===== config.mk =====
export PLATFORM = ihp-sg13g2
export DESIGN_NAME = bus_request_arbiter
export DESIGN_NICKNAME = d
export VERILOG_FILES = /design/src/rtl/bus_request_arbiter.sv
export SDC_FILE = /design/constraint.sdc
export NUM_CORES = 1
export LEC_CHECK = 0
export ABC_CLOCK_PERIOD_IN_PS = 1680
export BUFFER_PORTS_ARGS = -buffer_cell sg13g2_buf_2
export CORE_AREA = 35 35 336 339
export CTS_BUF_LIST = sg13g2_buf_8 sg13g2_buf_16
export CTS_CLUSTER_SIZE = 5
export DETAILED_ROUTE_END_ITERATION = 10
export DIE_AREA = 0 0 371 374
export HOLD_SLACK_MARGIN = 0.1
export PLACE_DENSITY_LB_ADDON = 0.05
export SETUP_SLACK_MARGIN = 0.5
export SLEW_MARGIN = 20
export SYNTH_ARGS = -nofsm -noshare
export SYNTH_HDL_FRONTEND = slang
export SYNTH_SLANG_ARGS = --single-unit

===== constraint.sdc =====
create_clock -name clk -period 1.68 [get_ports clk]
set_input_delay 0.168 -clock clk [delete_from_list [all_inputs] [get_ports clk]]
set_output_delay 0.168 -clock clk [all_outputs]
set_load 0.05 [all_outputs]

===== src/rtl/bus_request_arbiter.sv =====
// Round-robin arbiter that grants one of NUM_REQUESTERS L2 ports the shared L3/memory bus.
// Optional watchdog: define ARB_TIMEOUT_EN to abort a WAIT after TIMEOUT_CYCLES cycles.
module bus_request_arbiter #(
  parameter int unsigned NUM_REQUESTERS = 4,
  parameter int unsigned ADDRESS_WIDTH  = 32,
  parameter int unsigned DATA_WIDTH     = 128,
  parameter int unsigned TIMEOUT_CYCLES = 64
) (
  input  logic                                 clk,
  input  logic                                 reset,
  input  logic [NUM_REQUESTERS-1:0]            req_read,
  input  logic [NUM_REQUESTERS-1:0]            req_write,
  input  logic [NUM_REQUESTERS*ADDRESS_WIDTH-1:0] req_address,
  input  logic [NUM_REQUESTERS*DATA_WIDTH-1:0] req_write_data,
  output logic [NUM_REQUESTERS-1:0]            grant,
  output logic [NUM_REQUESTERS-1:0]            done,
  output logic [DATA_WIDTH-1:0]                rsp_read_data,
  output logic                                 bus_read_request,
  output logic                                 bus_write_request,
  output logic [ADDRESS_WIDTH-1:0]             bus_address,
  output logic [DATA_WIDTH-1:0]                bus_write_data,
  input  logic [DATA_WIDTH-1:0]                bus_read_data,
  input  logic                                 bus_ready,
  output logic                                 timeout_error
);
  localparam int unsigned IDX_W = (NUM_REQUESTERS > 1) ? $clog2(NUM_REQUESTERS) : 1;

  typedef enum logic [1:0] {IDLE, ISSUE, WAIT, DONE} state_t;

  state_t                    state, state_next;
  logic [IDX_W-1:0]          last_grant, last_grant_next;
  logic [NUM_REQUESTERS-1:0] grant_next, done_next;
  logic                      bus_read_request_next, bus_write_request_next;
  logic [ADDRESS_WIDTH-1:0]  bus_address_next;
  logic [DATA_WIDTH-1:0]     bus_write_data_next, rsp_read_data_next;

  logic [NUM_REQUESTERS-1:0] req_any, sel_onehot;
  logic                      sel_valid, sel_write;
  logic [IDX_W-1:0]          sel_idx, cand, grant_idx;
  logic [ADDRESS_WIDTH-1:0]  sel_address;
  logic [DATA_WIDTH-1:0]     sel_write_data;

  // The timeout limit only shapes the watchdog; a zero limit is not a usable setting.
  if (TIMEOUT_CYCLES == 0) begin : g_timeout_limit_zero
  end

`ifdef ARB_TIMEOUT_EN
  localparam int unsigned CNT_W = $clog2(TIMEOUT_CYCLES + 1);
  logic [CNT_W-1:0] wait_cnt, wait_cnt_next;
  logic             timeout_next;
`endif

  assign req_any = req_read | req_write;

  // Round-robin search starting one past the last granted port.
  always_comb begin
    sel_valid = 1'b0;
    sel_idx   = '0;
    cand      = '0;
    for (int k = 1; k <= int'(NUM_REQUESTERS); k++) begin
      cand = IDX_W'((int'(last_grant) + k) % int'(NUM_REQUESTERS));
      if (!sel_valid && req_any[cand]) begin
        sel_valid = 1'b1;
        sel_idx   = cand;
      end
    end
  end

  // Winner payload mux and index of the current owner.
  always_comb begin
    sel_onehot     = '0;
    sel_address    = '0;
    sel_write_data = '0;
    sel_write      = 1'b0;
    grant_idx      = '0;
    for (int i = 0; i < int'(NUM_REQUESTERS); i++) begin
      if (sel_idx == IDX_W'(i)) begin
        sel_onehot[i]  = 1'b1;
        sel_address    = req_address[i*ADDRESS_WIDTH +: ADDRESS_WIDTH];
        sel_write_data = req_write_data[i*DATA_WIDTH +: DATA_WIDTH];
        sel_write      = req_write[i];
      end
      if (grant[i]) grant_idx = IDX_W'(i);
    end
  end

  always_comb begin
    state_next             = state;
    last_grant_next        = last_grant;
    grant_next             = grant;
    done_next              = '0;
    bus_read_request_next  = 1'b0;
    bus_write_request_next = 1'b0;
    bus_address_next       = bus_address;
    bus_write_data_next    = bus_write_data;
    rsp_read_data_next     = rsp_read_data;
`ifdef ARB_TIMEOUT_EN
    wait_cnt_next          = wait_cnt;
    timeout_next           = 1'b0;
`endif
    case (state)
      IDLE: begin
        if (sel_valid) begin
          state_next             = ISSUE;
          grant_next             = sel_onehot;
          bus_address_next       = sel_address;
          bus_write_data_next    = sel_write_data;
          bus_write_request_next = sel_write;
          bus_read_request_next  = !sel_write;
        end
      end
      ISSUE: begin
        state_next = WAIT;
`ifdef ARB_TIMEOUT_EN
        wait_cnt_next = '0;
`endif
      end
      WAIT: begin
        if (bus_ready) begin
          state_next         = DONE;
          rsp_read_data_next = bus_read_data;
          done_next          = grant;
        end
`ifdef ARB_TIMEOUT_EN
        else if (wait_cnt == CNT_W'(TIMEOUT_CYCLES - 1)) begin
          state_next         = DONE;
          rsp_read_data_next = '0;
          done_next          = grant;
          timeout_next       = 1'b1;
        end else begin
          wait_cnt_next = wait_cnt + CNT_W'(1);
        end
`endif
      end
      DONE: begin
        state_next      = IDLE;
        last_grant_next = grant_idx;
        grant_next      = '0;
      end
      default: state_next = IDLE;
    endcase
  end

  always_ff @(posedge clk) begin
    if (!reset) begin
      state             <= IDLE;
      last_grant        <= IDX_W'(NUM_REQUESTERS - 1);
      grant             <= '0;
      done              <= '0;
      bus_read_request  <= 1'b0;
      bus_write_request <= 1'b0;
      bus_address       <= '0;
      bus_write_data    <= '0;
      rsp_read_data     <= '0;
    end else begin
      state             <= state_next;
      last_grant        <= last_grant_next;
      grant             <= grant_next;
      done              <= done_next;
      bus_read_request  <= bus_read_request_next;
      bus_write_request <= bus_write_request_next;
      bus_address       <= bus_address_next;
      bus_write_data    <= bus_write_data_next;
      rsp_read_data     <= rsp_read_data_next;
    end
  end

`ifdef ARB_TIMEOUT_EN
  always_ff @(posedge clk) begin
    if (!reset) begin
      wait_cnt      <= '0;
      timeout_error <= 1'b0;
    end else begin
      wait_cnt      <= wait_cnt_next;
      timeout_error <= timeout_next;
    end
  end
`else
  assign timeout_error = 1'b0;
`endif

endmodule


Yosys cells after proc, flatten, opt, wreduce, memory -nomap -nowiden
Cells that the tools add are included.
W data, S select, Z words.
{ "op_classes": {"n_addsub": 4, "n_lt_le_gt_ge": 4, "n_eq_ne": 8, "muxes": 40, "bitwise_logic": 1, "n_reduce_logical": 16} }
{ "ops": {"columns": ["op", "n"], "rows": [
  ["$mux W128", 4],
  ["$mux W32", 4],
  ["$mux W1", 17],
  ["$mux W2", 8],
  ["$lt A2 B3 Y1 const B", 4],
  ["$bmux W1 S2", 4],
  ["$eq A2 B2 Y1 const B", 4],
  ["$pmux W2 S4", 1],
  ["$pmux W4 S2", 1],
  ["$reduce_and A2 Y1", 4],
  ["$reduce_and A3 Y1", 2],
  ["$add A2 B1 Y2 const B", 2],
  ["$add A2 B2 Y2 const B", 2],
  ["$eq A2 B1 Y1 const B", 2],
  ["$logic_not A1 Y1", 4],
  ["$logic_not A2 Y1", 2],
  ["$mux W4", 1],
  ["$ne A2 B2 Y1 const B", 2],
  ["$or A4 B4 Y4", 1],
  ["$logic_and A1 B1 Y1", 3],
  ["$reduce_bool A2 Y1", 1]
]} }
{ "totals": {"ff_bits": 302, "output_inout_bits": 299} }

Logic depth before layout (Yosys ltp)
Gate-level depths: netlist of the first run.
{ "depth": {"word_depth": 19, "ltp_mapped": 10, "mapped_depth_nobuf": 6} }

Worst setup path before layout of the first run
Ideal clock, no wire load.
{ "synth_timing": {"kind": "input -> register", "from": "input port req_read[2]", "to": "register bus_address[0]", "setup_time_ns": 0.123, "arrival_time_ns": 1.074, "path_slack_ns": 0.483, "cell_stages": 9, "n_path_buf": 3, "cell_sequence": "or4_1 -> nor2b_1 -> nand2_1 -> and4_1 -> buf_8 -> buf_16 -> buf_8 -> a22oi_1 -> a21oi_2"} }
{ "synth_between": {"elab_chain_cells": 18, "elab_cells_between_ends": 32, "cone_classes": "3 x eq/ne; 20 x mux; 1 x bitwise; 8 x reduce/logical"} }
{ "synth_lines": {"columns": ["item", "line_no", "source"], "rows": [
  ["start: declaration", "11", "input logic [NUM_REQUESTERS-1:0] req_read,"],
  ["$or A4 B4 Y4 (*)", "53", "assign req_any = req_read | req_write;"],
  ["$bmux W1 S2", "62", "if (!sel_valid && req_any[cand]) begin"],
  ["$mux W1 (implied by the code)", "62", null],
  ["$mux W1", "62", null],
  ["$logic_not A1 Y1", "62", null],
  ["$logic_and A1 B1 Y1", "62", null],
  ["$mux W1", "62", null],
  ["$logic_not A1 Y1", "62", null],
  ["$logic_and A1 B1 Y1", "62", null],
  ["$mux W1", "62", null],
  ["$logic_not A1 Y1", "62", null],
  ["$logic_and A1 B1 Y1", "62", null],
  ["$mux W2", "62", null],
  ["$logic_not A2 Y1", "77", "if (sel_idx == IDX_W'(i)) begin"],
  ["$mux W32 (4 in series)", "77", null],
  ["end signal: assignment", "162", "bus_address <= bus_address_next;"],
  ["end: declaration", "20", "output logic [ADDRESS_WIDTH-1:0] bus_address,"]
]} }
Mark *: on every way between the ends. The rest lies on a longest branch, timed or not. The select of a mux whose other input is x is not followed.
A chain may end at the register's enable or synchronous reset.

Worst setup path after layout of the first run
{ "layout_timing": {"from": "register last_grant[0]", "to": "register bus_write_data[115]"} }
{ "layout_between": {"elab_chain_cells": 18, "elab_cells_between_ends": 35, "cone_classes": "4 x add/sub; 3 x eq/ne; 20 x mux; 8 x reduce/logical"} }
{ "layout_lines": {"columns": ["item", "line_no", "source"], "rows": [
  ["start: declaration", "31", "logic [IDX_W-1:0] last_grant, last_grant_next;"],
  ["start signal: assignment", "147", "last_grant <= IDX_W'(NUM_REQUESTERS - 1);"],
  ["start signal: assignment", "157", "last_grant <= last_grant_next;"],
  ["$add A2 B1 Y2", "61", "cand = IDX_W'((int'(last_grant) + k) % int'(NUM_REQUESTERS));"],
  ["$bmux W1 S2", "62", null],
  ["$mux W1 (implied by the code)", "62", null],
  ["$mux W1", "62", null],
  ["$logic_not A1 Y1", "62", null],
  ["$logic_and A1 B1 Y1", "62", null],
  ["$mux W1", "62", null],
  ["$logic_not A1 Y1", "62", null],
  ["$logic_and A1 B1 Y1", "62", null],
  ["$mux W1", "62", null],
  ["$logic_not A1 Y1", "62", null],
  ["$logic_and A1 B1 Y1", "62", null],
  ["$mux W2", "62", null],
  ["$logic_not A2 Y1", "77", null],
  ["$mux W128 (4 in series)", "77", null],
  ["end signal: assignment", "163", "bus_write_data <= bus_write_data_next;"],
  ["end: declaration", "21", "output logic [DATA_WIDTH-1:0] bus_write_data,"]
]} }
Parallel ways exist; a longest one is shown, timed or not. The select of a mux whose other input is x is not followed.

==> results of run 1 <==
[worst reg2reg max path: stages, from the launching register on]
cell and delay (ns):
sg13g2_dfrbpq_2 0.20, sg13g2_o21ai_1 0.06, sg13g2_a21oi_1 0.09, sg13g2_or2_1 0.16, sg13g2_buf_8 0.12, sg13g2_buf_8 0.09, sg13g2_buf_16 0.07, sg13g2_buf_16 0.07
sg13g2_buf_1 0.10, sg13g2_a221oi_1 0.22, sg13g2_a21oi_1 0.13
[synth_stat cells]
cell / n / share of area (%)
sg13g2_dfrbpq_1: 302 / 52
sg13g2_o21ai_1: 226 / 7.2
sg13g2_a21oi_1: 166 / 5.3
sg13g2_a221oi_1: 161 / 8.3
sg13g2_a22oi_1: 160 / 6.1
sg13g2_buf_1: 90 / 2.3
sg13g2_and2_1: 77 / 2.5
sg13g2_mux2_1: 71 / 4.6
sg13g2_nand2_1: 65 / 1.7
sg13g2_a21oi_2: 62 / 3.2
sg13g2_buf_2: 45 / 1.4
sg13g2_buf_8: 16 / 1.3
sg13g2_buf_4: 13 / 0.67
sg13g2_buf_16: 11 / 1.8
sg13g2_nor2_1: 7 / 0.18
sg13g2_nor2b_1: 7 / 0.22
sg13g2_or2_1: 5 / 0.16
sg13g2_nand3_1: 4 / 0.13
sg13g2_nor2_2: 3 / 0.12
sg13g2_nand2b_1: 2 / 0.064
sg13g2_nor3_1: 2 / 0.064
sg13g2_or4_1: 2 / 0.10
sg13g2_and3_1: 1 / 0.045
sg13g2_and4_1: 1 / 0.051
sg13g2_inv_1: 1 / 0.019
sg13g2_inv_2: 1 / 0.026
sg13g2_nand4_1: 1 / 0.038
sg13g2_nor3_2: 1 / 0.058
sg13g2_or3_1: 1 / 0.045
sg13g2_tiehi: 1 / 0.026
sg13g2_tielo: 1 / 0.026
sg13g2_xor2_1: 1 / 0.051
[sequential cells by signal, indices dropped and copies added (netlist names)]
signal             flops
bus_address           32
grant                  4
rsp_read_data        128
state                  2
bus_write_data       128
bus_write_request      1
done                   4
bus_read_request       1
last_grant             2
[layer usage]
layer / part of all wire [%] / wire length (µm) / global-route usage (%) / vias up
Metal4: 9.1 / 15800 / 2.08 / 90
Metal1: - / - / - / 10400
Metal5: 0.74 / 1280 / 0.173 / -
Metal3: 44 / 76000 / 24.3 / 1735
Metal2: 46 / 80100 / 34.2 / 11300
[through the flow]
step           std cells  area [µm²]
3_5_place_dp        3017       41000
4_1_cts             3763       56500
5_1_grt             3841       59400
3_3_place_gp        3015       41000
2_1_floorplan       1808       30500
6_report            3841       59400
[power by group]
| group | switching [mW] | total [mW] | internal [mW] |
|---|---|---|---|
| Combinational | 5.30 | 9.35 | 4.05 |
| Sequential | 0.430 | 11.6 | 11.2 |
| Clock | 2.85 | 9.88 | 7.02 |
| Total | 8.58 | 30.8 | 22.2 |
[cell type report]
cell class              instances  area (µm²)
inverters                       2        16.3
clock buffers                  82        3700
multi-input cells            1026       11400
tie cells                     303        2200
fillers                      4057       30500
flip-flops and latches        302       14800
diodes                          1        5.44
repair buffers               2125       27300
[logic make-up (layout without fill, tap and decap cells)]
group,Yosys count,after routing,share of synthesized area (%)
DFF,302,302,52.3
buffers and inverters,177,2209,7.56
muxes,71,71,4.55
other,2,304,0.0513
AOI/OAI and AO/OA,775,775,30.1
xor gates and xnor gates,1,1,0.0513
and+or+nand+nor,179,179,5.41
[worst paths after layout]
path | from | to | slack [ns] | cells after the start
worst max-delay path | last_grant[0]$_SDFFE_PN1P_ | bus_write_data[115]$_SDFFE_PN0P_ | 0.24 | 10
worst min register to register | grant[0]$_SDFFE_PN0P_ | done[0]$_SDFF_PN0_ | 0.29 | 1
worst min-delay path | req_write_data[263] | bus_write_data[7]$_SDFFE_PN0P_ | 0.11 | 3
worst max register to register | last_grant[0]$_SDFFE_PN1P_ | bus_write_data[115]$_SDFFE_PN0P_ | 0.24 | 10
[repair_timing]
item	in CTS	in global routing
pin swaps	137	158
endpoints found under the setup margin	259	267
gates resized for setup	167	164
endpoints found under the hold margin	287	32
setup buffers	36	45
hold buffers	628	32
==> metrics.json, run 1 <==
{
  "taps": {"value": 0},
  "antenna_found_initial": {"value": 1},
  "cts-root-to-sink-buffers": {"value": 3},
  "final_max_slew_viol_count": {"value": 0},
  "dieWidth": {"value": 371, "unit": "µm"},
  "drt_iter0_markers": {"value": 2535},
  "critical_path_class": {"value": "flop to flop"},
  "fin_ws": {"value": 0.241, "unit": "ns"},
  "vertical_die_dimension": {"value": 374, "unit": "µm"},
  "signed_area_change_from_the_synthesized_netlist_to_the_final_layout": {"value": 110, "unit": "%"},
  "start_util": {"value": 31.5, "unit": "%"},
  "worstPathRequired": {"value": 1.86, "unit": "ns"},
  "grt_setup_unrepaired": {"value": "yes"},
  "yosys_warnings": {"value": 1},
  "vias_per_cell": {"value": 6.14},
  "drive_gt1_share": {"value": 37.9, "unit": "%"},
  "synth-seq-cells": {"value": 302},
  "layout_worst_path_cycle_share": {"value": 85.6, "unit": "%"},
  "min_path_type": {"value": "input pin to flop"},
  "place.detailed.hpwl": {"value": 134000, "unit": "µm"},
  "grt_pass1_wl": {"value": 220000, "unit": "µm"},
  "critPathMaxFanout": {"value": 8},
  "finClkSkew": {"value": 0.00603, "unit": "ns"},
  "buffer_ports.inserted": {"value": 1076},
  "drt-wirelength-per-cell": {"value": 45.1, "unit": "µm"},
  "place_congestion": {"value": 0.702},
  "first_global_vias": {"value": 23300},
  "cts.clk_slew.worst_paths": {"value": 0.02, "unit": "ns"},
  "period_needed": {"value": 1.44, "unit": "ns"},
  "clockRootBuffer": {"value": "sg13g2_buf_16"},
  "finalHoldWorstSlack": {"value": 0.113, "unit": "ns"},
  "post_synthesis_cell_type_count": {"value": 32},
  "worst-endpoint-arrival": {"value": 1.62, "unit": "ns"},
  "power.density": {"value": 519, "unit": "mW/mm²"},
  "overflow": {"value": 0},
  "cts_tree": {"value": "done"},
  "critical_path.endpoint_type": {"value": "flop"},
  "crit_chain": {"value": "o21ai_1, a21oi_1, or2_1, buf_8, buf_8, buf_16, buf_16, buf_1, a221oi_1, a21oi_1"},
  "totalNegativeSetupSlack": {"value": 0, "unit": "ns"},
  "critical-path-max-stage-delay": {"value": 0.22, "unit": "ns"},
  "first_pass_iteration_count_of_the_detailed_router": {"value": 5},
  "drc": {"value": 0},
  "ir_drop": {"value": 0.0149, "unit": "V"},
  "numCtsBuffers": {"value": 78},
  "violated_checks": {"value": "max-fanout violations"},
  "worst_slew_margin_relative_to_its_limit": {"value": 85.9, "unit": "%"},
  "drv_fanout": {"value": 1},
  "status": {"value": "finished, violations left"},
  "post-place-ws": {"value": -0.00123, "unit": "ns"},
  "core.rowCount": {"value": 79},
  "worst_pin_slew": {"value": 0.353, "unit": "ns"},
  "nNetsFinal": {"value": 4617},
  "cells_after_synth": {"value": 1507},
  "die-area": {"value": 0.139, "unit": "mm²"},
  "detail-route-antenna-nets": {"value": 0},
  "grt_max_degree": {"value": 17},
  "report.final.hold_viol_count": {"value": 0},
  "syn-mean-instance-area": {"value": 18.8, "unit": "µm²"},
  "final_core_util": {"value": 66.1, "unit": "%"},
  "clock_sink_count": {"value": 302},
  "mostFrequentLayoutCells": {"value": "1,135 x sg13g2_buf_2, 660 x sg13g2_dlygate4sd3_1, 302 x sg13g2_tiehi"},
  "worst_path_max_delay_cell": {"value": "sg13g2_a221oi_1"},
  "power": {"value": 30.8, "unit": "mW"},
  "groute.usage.overall": {"value": 14.9, "unit": "%"},
  "core_region_area": {"value": 0.0899, "unit": "mm²"},
  "cap_violations": {"value": 0},
  "critPathLaunchType": {"value": "flop"},
  "layout.cells.most_common": {"value": "sg13g2_buf_2"},
  "io_pins": {"value": 1078},
  "number_of_setup_violations_in_the_final_report": {"value": 0},
  "cpLargestDelayFamily": {"value": "compound AO/OA/AOI/OAI gates"},
  "maximum_clock_frequency": {"value": 695, "unit": "MHz"},
  "route.vias.total": {"value": 23600},
  "power_leakage": {"value": 2640, "unit": "nW"},
  "syn_area": {"value": 0.0283, "unit": "mm²"},
  "clock_insertion_delay_at_the_later_pin_of_the_skew_report": {"value": 0.32, "unit": "ns"},
  "portion_of_the_post_synthesis_area_used_by_sequential_elements": {"value": 52.3, "unit": "%"},
  "crit_buf_inv": {"value": 5},
  "h-tree-depth": {"value": 4},
  "routed_wirelength": {"value": 173000, "unit": "µm"}
}
(Power assumes the default switching activity.)
==> run 2, diff against run 1 <==
--- a/config.mk
+++ b/config.mk
@@ -6,7 +6,7 @@
 export NUM_CORES = 1
 export LEC_CHECK = 0
 export ABC_CLOCK_PERIOD_IN_PS = 1680
-export BUFFER_PORTS_ARGS = -buffer_cell sg13g2_buf_2
+export BUFFER_PORTS_ARGS = -buffer_cell sg13g2_buf_4
 export CORE_AREA = 35 35 336 339
 export CTS_BUF_LIST = sg13g2_buf_8 sg13g2_buf_16
 export CTS_CLUSTER_SIZE = 5
==> run 2 against run 1 <==
The flow still finishes with violations (max-fanout violations). Critical path depth grew 1. Clock power up 0.4%. Register-to-register slack worse by 0.11 ns.
==> metrics.json, run 2 (synthesized netlist as in run 1, its figures left out) <==
{
  "switching_share": {"value": 27.8, "unit": "%", "change": "-0.090 points"},
  "worstPathRequired": {"value": 1.85, "unit": "ns", "change": "about the same"},
  "power.switching": {"value": 8.80, "unit": "mW", "change": "+2.6%"},
  "grt_max_degree": {"value": 17, "change": "unchanged"},
  "buffer_ports.inserted": {"value": 1076, "change": "unchanged"},
  "critPathMaxFanout": {"value": 6, "change": "-2"},
  "report.final.hold_viol_count": {"value": 0, "change": "unchanged"},
  "fin_ws": {"value": 0.135, "unit": "ns", "change": "-0.106 ns"},
  "status": {"value": "finished, violations left"},
  "first_pass_iteration_count_of_the_detailed_router": {"value": 5, "change": "unchanged"},
  "filler_cell_count": {"value": 3582, "change": "-12%"},
  "clock_power_share": {"value": 31.3, "unit": "%", "change": "-0.8 points"},
  "violated_checks": {"value": "max-fanout violations"},
  "first_global_vias": {"value": 23500, "change": "+0.98%"},
  "routed_wirelength": {"value": 180000, "unit": "µm", "change": "+3.8%"},
  "die-area": {"value": 0.139, "unit": "mm²", "change": "unchanged"},
  "finalHoldWorstSlack": {"value": 0.128, "unit": "ns", "change": "+0.0149 ns"},
  "internal_power": {"value": 22.9, "unit": "mW", "change": "+3.1%"},
  "final_core_util": {"value": 71.4, "unit": "%", "change": "+5.3 points"},
  "vertical_die_dimension": {"value": 374, "unit": "µm", "change": "unchanged"},
  "vias_per_cell": {"value": 6.19, "change": "+0.88%"},
  "taps": {"value": 0, "change": "unchanged"},
  "ant_diodes": {"value": 0, "change": "-1"},
  "share_comb_of_total_power": {"value": 32.0, "unit": "%", "change": "+1.7 points"},
  "critical_path.endpoint_type": {"value": "flop"},
  "dieWidth": {"value": 371, "unit": "µm", "change": "unchanged"},
  "worst-endpoint-arrival": {"value": 1.71, "unit": "ns", "change": "+0.09 ns"},
  "critPathLaunchType": {"value": "flop"},
  "power": {"value": 31.7, "unit": "mW", "change": "+2.9%"},
  "clockRootBuffer": {"value": "sg13g2_buf_16"},
  "signed_area_change_from_the_synthesized_netlist_to_the_final_layout": {"value": 127, "unit": "%"},
  "drv_fanout": {"value": 1, "change": "unchanged"},
  "numCtsBuffers": {"value": 78, "change": "unchanged"},
  "pwr-share-seq": {"value": 36.7, "unit": "%", "change": "-0.9 points"},
  "nNetsFinal": {"value": 4558, "change": "-1.3%"},
  "core.rowCount": {"value": 79, "change": "unchanged"},
  "drt_iter0_markers": {"value": 2401, "change": "-5.3%"},
  "finClkSkew": {"value": 0.00707, "unit": "ns", "change": "+0.00105 ns"},
  "core_region_area": {"value": 0.0899, "unit": "mm²", "change": "unchanged"},
  "groute.usage.overall": {"value": 15.7, "unit": "%", "change": "+0.78 points"},
  "overflow": {"value": 0, "change": "unchanged"},
  "h-tree-depth": {"value": 4, "change": "unchanged"},
  "grt_pass1_wl": {"value": 231000, "unit": "µm", "change": "+5.0%"},
  "power_leakage": {"value": 2500, "unit": "nW", "change": "-5.1%"},
  "totalNegativeSetupSlack": {"value": 0, "unit": "ns", "change": "unchanged"},
  "route.vias.total": {"value": 23400, "change": "-0.69%"},
  "min_path_type": {"value": "input pin to flop"},
  "detail-route-antenna-nets": {"value": 0, "change": "unchanged"},
  "antenna_found_initial": {"value": 1, "change": "unchanged"},
  "critical_path_class": {"value": "flop to flop"},
  "post-place-ws": {"value": 0.0320, "unit": "ns", "change": "+0.0332 ns"},
  "number_of_setup_violations_in_the_final_report": {"value": 0, "change": "unchanged"},
  "ir_drop": {"value": 0.0140, "unit": "V", "change": "-6.4%"},
  "mostFrequentLayoutCells": {"value": "1,098 x sg13g2_buf_4, 619 x sg13g2_dlygate4sd3_1, 302 x sg13g2_tiehi"},
  "worst_slew_margin_relative_to_its_limit": {"value": 84.7, "unit": "%", "change": "-1.2 points"},
  "final_max_slew_viol_count": {"value": 0, "change": "unchanged"},
  "period_needed": {"value": 1.55, "unit": "ns", "change": "+0.106 ns"},
  "place.detailed.hpwl": {"value": 138000, "unit": "µm", "change": "+2.9%"},
  "clock_insertion_delay_at_the_later_pin_of_the_skew_report": {"value": 0.32, "unit": "ns", "change": "about the same"},
  "power.density": {"value": 494, "unit": "mW/mm²", "change": "-4.7%"},
  "maximum_clock_frequency": {"value": 647, "unit": "MHz", "change": "-6.9%"},
  "start_util": {"value": 31.5, "unit": "%", "change": "unchanged"},
  "biggestRegsByFlops": {"value": "bus_write_data (128), rsp_read_data (128), bus_address (32)"},
  "drive_gt1_share": {"value": 38.1, "unit": "%", "change": "+0.19 points"},
  "multiInputGateArea": {"value": 0.0114, "unit": "mm²", "change": "+0.13%"},
  "drc": {"value": 0, "change": "unchanged"},
  "cap_violations": {"value": 0, "change": "unchanged"},
  "area.sequential": {"value": 0.0148, "unit": "mm²", "change": "unchanged"},
  "cts_tree": {"value": "done"},
  "drt-wirelength-per-cell": {"value": 47.5, "unit": "µm", "change": "+5.4%"},
  "worst_pin_slew": {"value": 0.383, "unit": "ns", "change": "+0.0299 ns"},
  "cts.clk_slew.worst_paths": {"value": 0.02, "unit": "ns", "change": "about the same"},
  "cts-root-to-sink-buffers": {"value": 3, "change": "unchanged"},
  "layout.cells.most_common": {"value": "sg13g2_buf_4"},
  "io_pins": {"value": 1078, "change": "unchanged"},
  "grt_setup_unrepaired": {"value": "yes"},
  "clock_sink_count": {"value": 302, "change": "unchanged"},
  "layout_worst_path_cycle_share": {"value": 92.0, "unit": "%", "change": "+6.3 points"},
  "place_congestion": {"value": 0.703, "change": "about the same"}
}
-- run 2: path summary, 6_finish.rpt --
path | startpoint | slack [ns] | cells after the start | to
worst min register to register | grant[0]$_SDFFE_PN0P_ | 0.29 | 1 | done[0]$_SDFF_PN0_
worst min-delay path | req_address[85] | 0.13 | 3 | bus_address[21]$_SDFFE_PN0P_
worst max-delay path | last_grant[0]$_SDFFE_PN1P_ | 0.13 | 11 | bus_write_data[117]$_SDFFE_PN0P_
worst max register to register | last_grant[0]$_SDFFE_PN1P_ | 0.13 | 11 | bus_write_data[117]$_SDFFE_PN0P_
-- run 2: area by class of cell --
| type | count | share of cell area [%] |
|---|---|---|
| timing repair buffer | 2066 | 49.9 |
| sequential | 302 | 23.1 |
| multi-input combinational | 1026 | 17.8 |
| clock buffer | 82 | 5.76 |
| tie | 303 | 3.43 |
| inverter | 2 | 0.0254 |
-- run 2: what timing repair did --
item / 4_1_cts / 5_1_grt
setup buffers: 48 / 26
pin swaps: 139 / 107
resized for setup: 240 / 85
hold buffers: 617 / 2
endpoints found under the setup margin: 275 / 259
hold endpoints to repair: 281 / 2
-- run 2: through the flow --
step	area [µm²]	instances
global placement	46800	3005
finish	64200	3781
CTS	63100	3753
global route	64200	3781
floorplan	30500	1808
detailed placement	46800	3006
-- run 2: critical path, cell delays in order (launching register included) --
cell and delay (ns):
sg13g2_dfrbpq_2 0.20, sg13g2_buf_4 0.09, sg13g2_inv_4 0.04, sg13g2_a21oi_1 0.06, sg13g2_or2_2 0.20, sg13g2_buf_16 0.11, sg13g2_buf_16 0.07, sg13g2_buf_16 0.07
sg13g2_buf_16 0.07, sg13g2_buf_16 0.07, sg13g2_a221oi_1 0.24, sg13g2_a21oi_1 0.17
-- run 2: layer usage --
layer   GRT usage (%)  routed length, µm
Metal5          0.149               1150
Metal4           2.10              14500
Metal3           25.5              79400
Metal2           36.2              84800
-- run 2: power by group through the flow --
stage          Combinational [mW]  Clock (mW)  Sequential, mW
3_5_place_dp                 7.73           0            11.6
2_1_floorplan                2.31           0            13.2
6_report                     10.2        9.92            11.6
3_3_place_gp                 7.72           0            11.6
4_1_cts                      9.50        9.94            11.6
5_1_grt                      10.6        10.3            11.7
==> run 3, diff against run 2 <==
--- a/config.mk
+++ b/config.mk
@@ -14,6 +14,7 @@
 export DIE_AREA = 0 0 371 374
 export HOLD_SLACK_MARGIN = 0.1
 export PLACE_DENSITY_LB_ADDON = 0.05
+export REMOVE_ABC_BUFFERS = 1
 export SETUP_SLACK_MARGIN = 0.5
 export SLEW_MARGIN = 20
 export SYNTH_ARGS = -nofsm -noshare
==> run 3 against run 2 <==
The flow still finishes with violations (max-fanout violations). Sequential power barely moved. Final cell count rose by 0.19%. Clock power barely moved. Via count rose by 0.48%. Combinational power barely moved. Register-to-register slack improved by 0.06 ns. Design area fell by 0.41%. Clock skew barely moved. Critical endpoint is now bus_write_request$_SDFF_PN0_. Largest cell class unchanged. Largest power group unchanged.
==> metrics.json, run 3 (synthesized netlist as in run 1, its figures left out) <==
{
  "min_path_type": {"value": "input pin to flop"},
  "clockRootBuffer": {"value": "sg13g2_buf_16"},
  "critPathLaunchType": {"value": "flop"},
  "vertical_die_dimension": {"value": 374, "unit": "µm", "change": "unchanged"},
  "violated_checks": {"value": "max-fanout violations"},
  "clock_insertion_delay_at_the_later_pin_of_the_skew_report": {"value": 0.32, "unit": "ns", "change": "about the same"},
  "power": {"value": 31.7, "unit": "mW", "change": "-0.13%"},
  "overflow": {"value": 0, "change": "unchanged"},
  "grt_pass1_wl": {"value": 234000, "unit": "µm", "change": "+1.5%"},
  "crit_chain": {"value": "buf_1, a21oi_2, a221oi_1, buf_1, buf_1, buf_1, buf_1, buf_1, buf_1, nand2b_1, nand4_1, nor2b_1"},
  "hp-start": {"value": "req_write_data[77]"},
  "place.detailed.hpwl": {"value": 141000, "unit": "µm", "change": "+2.6%"},
  "groute.usage.overall": {"value": 16.0, "unit": "%", "change": "+0.30 points"},
  "report.final.hold_viol_count": {"value": 0, "change": "unchanged"},
  "drt-wirelength-per-cell": {"value": 48.4, "unit": "µm", "change": "+1.7%"},
  "layout_worst_path_cycle_share": {"value": 88.4, "unit": "%", "change": "-3.6 points"},
  "worst_setup_path_startpoint": {"value": "last_grant[1]$_SDFFE_PN1P_"},
  "status": {"value": "finished, violations left"},
  "cap_violations": {"value": 0, "change": "unchanged"},
  "final_max_slew_viol_count": {"value": 0, "change": "unchanged"},
  "worst-endpoint-arrival": {"value": 1.68, "unit": "ns", "change": "-0.03 ns"},
  "numCtsBuffers": {"value": 78, "change": "unchanged"},
  "dp.cells": {"value": 3000, "change": "-0.20%"},
  "power.density": {"value": 496, "unit": "mW/mm²", "change": "+0.28%"},
  "route.vias.total": {"value": 23500, "change": "+0.48%"},
  "layout.cell_area.non_filler": {"value": 0.0639, "unit": "mm²", "change": "-0.41%"},
  "antenna_found_initial": {"value": 3, "change": "+2"},
  "critical_path.reg2reg.startpoint": {"value": "last_grant[1]$_SDFFE_PN1P_"},
  "drt_iter0_markers": {"value": 2344, "change": "-2.4%"},
  "drc": {"value": 0, "change": "unchanged"},
  "taps": {"value": 0, "change": "unchanged"},
  "number_of_setup_violations_in_the_final_report": {"value": 0, "change": "unchanged"},
  "finClkSkew": {"value": 0.00754, "unit": "ns", "change": "+0.000468 ns"},
  "routed_wirelength": {"value": 183000, "unit": "µm", "change": "+1.9%"},
  "cts-root-to-sink-buffers": {"value": 3, "change": "unchanged"},
  "worst_pin_slew": {"value": 0.367, "unit": "ns", "change": "-0.0157 ns"},
  "critical_path.endpoint_type": {"value": "flop"},
  "layout.cells.most_common": {"value": "sg13g2_buf_4"},
  "buffer_ports.inserted": {"value": 1076, "change": "unchanged"},
  "maximum_clock_frequency": {"value": 674, "unit": "MHz", "change": "+4.1%"},
  "drv_fanout": {"value": 1, "change": "unchanged"},
  "core.rowCount": {"value": 79, "change": "unchanged"},
  "place_congestion": {"value": 0.699, "change": "-0.58%"},
  "worst_slew_margin_relative_to_its_limit": {"value": 85.4, "unit": "%", "change": "+0.63 points"},
  "vias_per_cell": {"value": 6.21, "change": "+0.30%"},
  "totalNegativeSetupSlack": {"value": 0, "unit": "ns", "change": "unchanged"},
  "drive_gt1_share": {"value": 38.1, "unit": "%", "change": "about the same"},
  "detail-route-antenna-nets": {"value": 0, "change": "unchanged"},
  "cts.clk_slew.worst_paths": {"value": 0.02, "unit": "ns", "change": "about the same"},
  "start_util": {"value": 31.5, "unit": "%", "change": "unchanged"},
  "worst_path_max_delay_cell": {"value": "sg13g2_a221oi_1"},
  "ir_drop": {"value": 0.0110, "unit": "V", "change": "-22%"},
  "area.sequential": {"value": 0.0148, "unit": "mm²", "change": "unchanged"},
  "crit_path_frequent_cell": {"value": "sg13g2_buf_1"},
  "multiInputGateArea": {"value": 0.0114, "unit": "mm²", "change": "about the same"},
  "core_region_area": {"value": 0.0899, "unit": "mm²", "change": "unchanged"},
  "die-area": {"value": 0.139, "unit": "mm²", "change": "unchanged"},
  "first_pass_iteration_count_of_the_detailed_router": {"value": 4, "change": "-1"},
  "h-tree-depth": {"value": 4, "change": "unchanged"},
  "first_global_vias": {"value": 23700, "change": "+1.0%"},
  "period_needed": {"value": 1.48, "unit": "ns", "change": "-0.0609 ns"},
  "filler_cell_count": {"value": 3607, "change": "+0.70%"},
  "grt_max_degree": {"value": 17, "change": "unchanged"},
  "detailed_place.area": {"value": 0.0467, "unit": "mm²", "change": "about the same"},
  "power_leakage": {"value": 2500, "unit": "nW", "change": "about the same"},
  "mostFrequentLayoutCells": {"value": "1,108 x sg13g2_buf_4, 634 x sg13g2_dlygate4sd3_1, 302 x sg13g2_tiehi"},
  "signed_area_change_from_the_synthesized_netlist_to_the_final_layout": {"value": 126, "unit": "%"},
  "critical-path-max-stage-delay": {"value": 0.24, "unit": "ns", "change": "about the same"},
  "layout.cells.non_filler": {"value": 3788, "change": "+0.19%"},
  "critical_path_class": {"value": "flop to flop"},
  "dieWidth": {"value": 371, "unit": "µm", "change": "unchanged"},
  "grt_setup_unrepaired": {"value": "yes"},
  "io_pins": {"value": 1078, "change": "unchanged"},
  "biggestRegsByFlops": {"value": "bus_write_data (128), rsp_read_data (128), bus_address (32)"},
  "cts_tree": {"value": "done"},
  "worstPathRequired": {"value": 1.88, "unit": "ns", "change": "+0.03 ns"},
  "clock_sink_count": {"value": 302, "change": "unchanged"},
  "nNetsFinal": {"value": 4564, "change": "+0.13%"},
  "critPathMaxFanout": {"value": 6, "change": "unchanged"}
}
## run 3: changes by cell type in the layout (fill, tap and decap cells not counted), sizes merged
cell and delta:
dlygate4sd3 +15, antennanp +1, buf -9
## run 3: stage by stage
stage / utilization, % / hold WS [ns] / worst slack [ns]
floorplan: - / 0.233 / -3.78
global placement: 52.0 / 0.296 / 0.0842
detailed placement: 52.0 / 0.299 / -0.00813
CTS: 69.8 / 0.0967 / 0.244
global route: 71.1 / 0.101 / 0.117
finish: 71.1 / 0.131 / 0.196
## run 3: repair_timing
| item | CTS | global route |
|---|---|---|
| pin swaps | 97 | 104 |
| cloned | 0 | 0 |
| endpoints found under the setup margin | 261 | 263 |
| setup buffers | 49 | 22 |
| hold buffers | 627 | 7 |
| hold endpoints to repair | 285 | 6 |
| gates resized for setup | 190 | 103 |
## run 3: metal layers
layer,GRT usage (%),wire length (µm)
Metal2,36.5,84800
Metal3,26.2,81600
Metal4,1.83,14800
Metal5,0.364,2010
## run 3: report_power, final
| part | switching (mW) | internal (mW) | total [mW] |
|---|---|---|---|
| clock network | 2.92 | 7.03 | 9.95 |
| logic | 5.43 | 4.65 | 10.1 |
| registers | 0.484 | 11.2 | 11.6 |
| total | 8.84 | 22.8 | 31.7 |
## run 3: worst max-delay path: cells and delay by family (launching register included)
family                 cells  cell delay (ns)
DFF                        1             0.22
buffers and inverters      7             0.53
AOI/OAI and AO/OA          2             0.29
and+or+nand+nor            3             0.34
## run 3: cell type report
| class | count | share of cell area, % |
|---|---|---|
| Timing Repair Buffer | 2072 | 49.7 |
| Clock buffer | 82 | 5.79 |
| Tie cell | 303 | 3.44 |
| Antenna cell | 1 | 0.00852 |
| Sequential cell | 302 | 23.2 |
| Multi-Input combinational cell | 1026 | 17.9 |
| Inverter | 2 | 0.0256 |
## run 3: path summary, 6_finish.rpt
path,depth (start not counted),slack (ns),to
max,12,0.20,bus_write_request$_SDFF_PN0_
min,3,0.13,bus_write_data[77]$_SDFFE_PN0P_
max reg2reg,12,0.20,bus_write_request$_SDFF_PN0_
min reg2reg,2,0.31,rsp_read_data[56]$_SDFFE_PN0P_
